File: config.mk
export PLATFORM = ihp-sg13g2
export DESIGN_NAME = axi_rd_arbiter
export DESIGN_NICKNAME = d
export VERILOG_FILES = /design/src/rtl/axi_rd_arbiter.sv
export SDC_FILE = /design/constraint.sdc
export NUM_CORES = 1
export LEC_CHECK = 0
export BUFFER_PORTS_ARGS = -buffer_cell sg13g2_buf_2
export CORE_ASPECT_RATIO = 1.5
export CORE_MARGIN = 20
export CORE_UTILIZATION = 41
export DETAILED_ROUTE_END_ITERATION = 7
export GPL_TIMING_DRIVEN = 0
export PLACE_DENSITY = 0.78
export REMOVE_ABC_BUFFERS = 1
export SLEW_MARGIN = 10
export SYNTH_ARGS = -nofsm -noshare
export SYNTH_HDL_FRONTEND = slang
export SYNTH_SLANG_ARGS = --single-unit
File: constraint.sdc
create_clock -name clk -period 0.9 [get_ports clk]
set_input_delay 0.27 -clock clk [delete_from_list [all_inputs] [get_ports clk]]
set_output_delay 0.27 -clock clk [all_outputs]
set_load 0.05 [all_outputs]
File: src/rtl/axi_rd_arbiter.sv
// Round-robin read arbiter: icache/dcache miss engines onto one AXI4 AR/R port.
// Latency: request sampled in IDLE -> arvalid next cycle; R beats forwarded combinationally.
// Backpressure: AR payload held until arready; rready follows the owning cache's data_ready.
//
// Ports:
//   clk, rst                    : clock, synchronous active-high reset
//   i_r_* / i_ret_* / i_r_data* : icache read request and return interface
//   d_r_* / d_ret_* / d_r_data* : dcache read request and return interface
//   ar*                         : AXI4 read address channel (master side)
//   r*                          : AXI4 read data channel (master side); rid/rresp unused
module axi_rd_arbiter (
  input  logic        clk,
  input  logic        rst,
  // icache
  input  logic        i_r_req,
  input  logic [31:0] i_r_addr,
  input  logic [2:0]  i_r_size,
  input  logic [7:0]  i_r_length,
  output logic        i_r_rdy,
  output logic        i_ret_valid,
  output logic        i_ret_last,
  output logic [31:0] i_r_data,
  input  logic        i_r_data_ready,
  // dcache
  input  logic        d_r_req,
  input  logic [31:0] d_r_addr,
  input  logic [2:0]  d_r_size,
  input  logic [7:0]  d_r_length,
  output logic        d_r_rdy,
  output logic        d_ret_valid,
  output logic        d_ret_last,
  output logic [31:0] d_r_data,
  input  logic        d_r_data_ready,
  // AXI4 AR channel
  output logic [3:0]  arid,
  output logic [31:0] araddr,
  output logic [7:0]  arlen,
  output logic [2:0]  arsize,
  output logic [1:0]  arburst,
  output logic        arvalid,
  input  logic        arready,
  // AXI4 R channel
  input  logic [3:0]  rid,
  input  logic [31:0] rdata,
  input  logic [1:0]  rresp,
  input  logic        rlast,
  input  logic        rvalid,
  output logic        rready
);

  typedef enum logic [1:0] {
    S_IDLE = 2'd0,
    S_ADDR = 2'd1,
    S_DATA = 2'd2
  } state_t;

  state_t      r_state;
  state_t      w_next_state;

  logic        r_owner;       // 0 = icache, 1 = dcache
  logic        r_last_grant;  // client granted most recently
  logic [31:0] r_araddr;
  logic [7:0]  r_arlen;
  logic [2:0]  r_arsize;
  logic [3:0]  r_arid;

  logic        w_any_req;
  logic        w_grant_d;
  logic        w_rready;

  // Steering is by owner only; ID and response code are not consulted.
  logic        w_unused;
  assign w_unused = ^{rid, rresp};

  assign w_any_req = i_r_req | d_r_req;
  // dcache wins if it is the sole requester, or on a tie when it was not last served.
  assign w_grant_d = d_r_req & (~i_r_req | ~r_last_grant);

  assign araddr  = r_araddr;
  assign arlen   = r_arlen;
  assign arsize  = r_arsize;
  assign arid    = r_arid;
  assign arburst = 2'b01;
  assign rready  = w_rready;

  always_ff @(posedge clk) begin
    if (rst) begin
      r_state <= S_IDLE;
    end else begin
      r_state <= w_next_state;
    end
  end

  always_comb begin
    w_next_state = r_state;
    arvalid      = 1'b0;
    w_rready     = 1'b0;
    i_r_rdy      = 1'b0;
    d_r_rdy      = 1'b0;
    i_ret_valid  = 1'b0;
    i_ret_last   = 1'b0;
    i_r_data     = 32'd0;
    d_ret_valid  = 1'b0;
    d_ret_last   = 1'b0;
    d_r_data     = 32'd0;
    case (r_state)
      S_IDLE: begin
        if (w_any_req) begin
          w_next_state = S_ADDR;
        end
      end
      S_ADDR: begin
        arvalid = 1'b1;
        if (arready) begin
          d_r_rdy      = r_owner;
          i_r_rdy      = ~r_owner;
          w_next_state = S_DATA;
        end
      end
      S_DATA: begin
        w_rready = r_owner ? d_r_data_ready : i_r_data_ready;
        if (r_owner) begin
          d_ret_valid = rvalid;
          d_ret_last  = rlast;
          d_r_data    = rdata;
        end else begin
          i_ret_valid = rvalid;
          i_ret_last  = rlast;
          i_r_data    = rdata;
        end
        if (rvalid && w_rready && rlast) begin
          w_next_state = S_IDLE;
        end
      end
      default: begin
        w_next_state = S_IDLE;
      end
    endcase
  end

  // Grant bookkeeping and AR payload; only loaded when a grant is made in IDLE,
  // so the payload stays frozen through ADDR and DATA.
  always_ff @(posedge clk) begin
    if (rst) begin
      r_owner      <= 1'b0;
      r_last_grant <= 1'b0;
      r_araddr     <= 32'd0;
      r_arlen      <= 8'd0;
      r_arsize     <= 3'd0;
      r_arid       <= 4'd0;
    end else if (r_state == S_IDLE && w_any_req) begin
      r_owner      <= w_grant_d;
      r_last_grant <= w_grant_d;
      r_araddr     <= w_grant_d ? d_r_addr   : i_r_addr;
      r_arlen      <= w_grant_d ? d_r_length : i_r_length;
      r_arsize     <= w_grant_d ? d_r_size   : i_r_size;
      r_arid       <= {3'd0, w_grant_d};
    end
  end

endmodule

==> flow_summary.toml <==
[outcome]
status = "complete, but fails checks"
violations = "negative setup slack"

[place]
gp_congestion = 0.592
io_buffers = 242
place_area_um2 = 8510
dp_hpwl_um = 18500

[setup_path]
crit_chain = "buf_1, nor2b_2, and2_2, buf_8, buf_16, and2_1, buf_8"
worstSetupStartpointType = "flop"
endpoint_kind = "primary output"
rrSetupSlack_ns = -0.42
cp_data_arrival_time_ns = 1.07
critical_path.max_stage_delay_ns = 0.19
path_class = "reg2out"
cpMostUsedCell = "buf_8"
slowest_stage = "dfrbpq_2"
required_ns = 0.63
worstPathMaxFanout = 8

[finish]
syn_to_final_growth_pct = 71.2
antenna_cells = 0
fin_area_um2 = 11000
fin_util_pct = 73.3
nFillCells = 642
fin_nets = 907
layout-drive-gt1-share_pct = 45.9

[cts]
numClockSinks = 46
insertion_delay_ns = 0.18
clockBufferDepth = 2
hold_buffers = 0
cts_tree = "done"
cts_buffers = 9
clk_pin_slew_ns = 0.03
cts_root_buf = "buf_8"
htreeDepth = 3

[sta]
period_minus_slack_ns = 1.34
fin_crit_sh_pct = 149
fmax_mhz = 745
setup_viol = 118
whs_ns = 0.279
fin_skew_ns = 0.00341
slew_headroom_pct = 92.0
drv_slew = 0
hold_viol = 0
setup_ws_ns = -0.442
worst_pin_slew_ns = 0.200
drv_fanout = 0
rsz0062_at_grt = "true"

[pwr]
sequentialPowerShare_pct = 46.5
powerDensity_nw_per_um2 = 615
internal-power_uw = 4870
p_sw_uw = 1920
share_comb_of_total_power_pct = 34.5
peakVddDrop_v = 0.00801
p_sw_share_pct = 28.3
clkPwrFrac_pct = 19.0
leakagePower_uw = 0.393
fin_total_pwr_uw = 6790

[yosys]
syn_area_um2 = 6450
syn_area_per_cell_um2 = 15.6
synth_largest_area_cell = "dfrbpq_1"
netlist_top_cells_area = "dfrbpq_1 35%, a221oi_1 19%, and2_1 16%"
synth_cell_type_count = 27
synth_cells = 413
seq_area_frac_synth_pct = 34.9
synth_top_area_share_pct = 34.9
synth_warnings = 1
ys_ff_latch = 46

[global_route]
track_usage_pct = 12.0
grt_max_degree = 9
globalRouteOverflowTotal = 0
grt_pass1_wl_um = 35200
antenna_found_initial = 0
grt_pass1_vias = 4385

[route]
vias = 4593
first_pass_iters = 5
avgRoutedWirePerCell_um = 33.4
wl_um = 25800
drt_iter0_markers = 417
drc = 0
via_per_inst = 5.93
detail-route-antenna-nets = 0

[die]
ios = 254
die_h_um = 194
die-area_um2 = 27600
start_util_pct = 42.8
taps = 0
dieWidth_um = 142
core_area_um2 = 15100
rows = 39

[flow_run]
maxCapViolCount = 0

[min_path]
hold_class = "in2reg"
==> metal layers <==
metal,track usage (%),wire [um]
Metal3,17.4,11100
Metal4,0.848,1650
Metal2,31.6,13100
Metal5,0,34
==> cells by family (layout without fill, tap and decap cells) <==
group	Yosys count	count (layout)	synth area share, %
simple gates	128	128	18.0
flops	46	46	34.9
mux	1	1	0.309
compound gates	134	134	26.2
other cells	2	51	0.225
buf+inv	102	414	20.4
==> timing repair <==
action | 4_1_cts | 5_1_grt
pin swaps | 66 | 41
gates resized for setup | 275 | 38
setup buffers | 36 | 8
setup endpoints to repair | 117 | 117
==> cell type report <==
class / count / area, um^2 / area share [%]
tie cells: 51 / 370 / 3.35
flip-flops and latches: 46 / 2260 / 20.5
multi-input cells: 263 / 2920 / 26.5
inverters: 45 / 252 / 2.28
clock buffers: 9 / 212 / 1.92
clock inverters: 2 / 10.9 / 0.0986
repair buffers: 358 / 5020 / 45.4
==> cells in the mapped netlist <==
library cell and number:
a21oi_1 3, inv_4 1, nand2_1 1, nor2b_1 2, nor2_1 3, mux2_2 1
a221oi_1 86, or2_1 1, nand2_2 1, buf_4 12, inv_1 43, inv_2 1
buf_8 23, and3_1 1, and2_1 115, a21o_1 1, buf_2 7, buf_1 8
nor3_1 1, o21ai_1 44, tielo 1, nor2_2 1, nand2b_1 2, dfrbpq_1 46
buf_16 4, dlygate4sd2_1 3, tiehi 1
==> power by group through the flow <==
stage	registers, uW	clock network, uW	logic (uW)
3_5_place_dp	3180	0	1760
2_1_floorplan	3560	0	628
3_3_place_gp	3180	0	1620
5_1_grt	3170	1380	2470
4_1_cts	3160	1310	2220
6_report	3160	1290	2340
==> critical path, delay by kind of cell (launching register included) <==
family	cells	cell delay (ns)
AND/OR/NAND/NOR	3	0.33
buffers and inverters	4	0.36
flip-flops	1	0.19
==> layout by cell type, fill, tap and decap left out, drive strengths merged <==
master,n
buf,367
mux2,1
a21oi,3
nor2,4
dfrbpq,46
nand2,2
and2,115
a221oi,86
and3,1
inv,47
a21o,1
o21ai,44
nor2b,2
tielo,4
tiehi,47
nor3,1
or2,1
nand2b,2
==> flip-flops by register name (all words and copies together) (netlist names) <==
| name | count |
|---|---|
| araddr | 32 |
| arlen | 8 |
| arsize | 3 |
| r_state | 2 |
| r_last_grant | 1 |
==> through the flow <==
step	worst slack (ns)	setup TNS, ns	cells
3_5_place_dp	-0.922	-58.97	726
2_1_floorplan	-0.810	-65.16	405
4_1_cts	-0.370	-29.12	767
6_report	-0.442	-36.70	774
3_3_place_gp	-2.06	-120.06	647
5_1_grt	-0.489	-41.93	774
==> final timing paths <==
kind,start,end,cells past startpoint
hold / removal,i_r_addr[22],araddr[22],3
hold reg to reg,araddr[19],araddr[19],2
setup / recovery,r_state[0],d_r_data[28],7
setup reg to reg,r_state[0],r_state[1],13
Note: power is estimated with default switching activity, not from simulation.
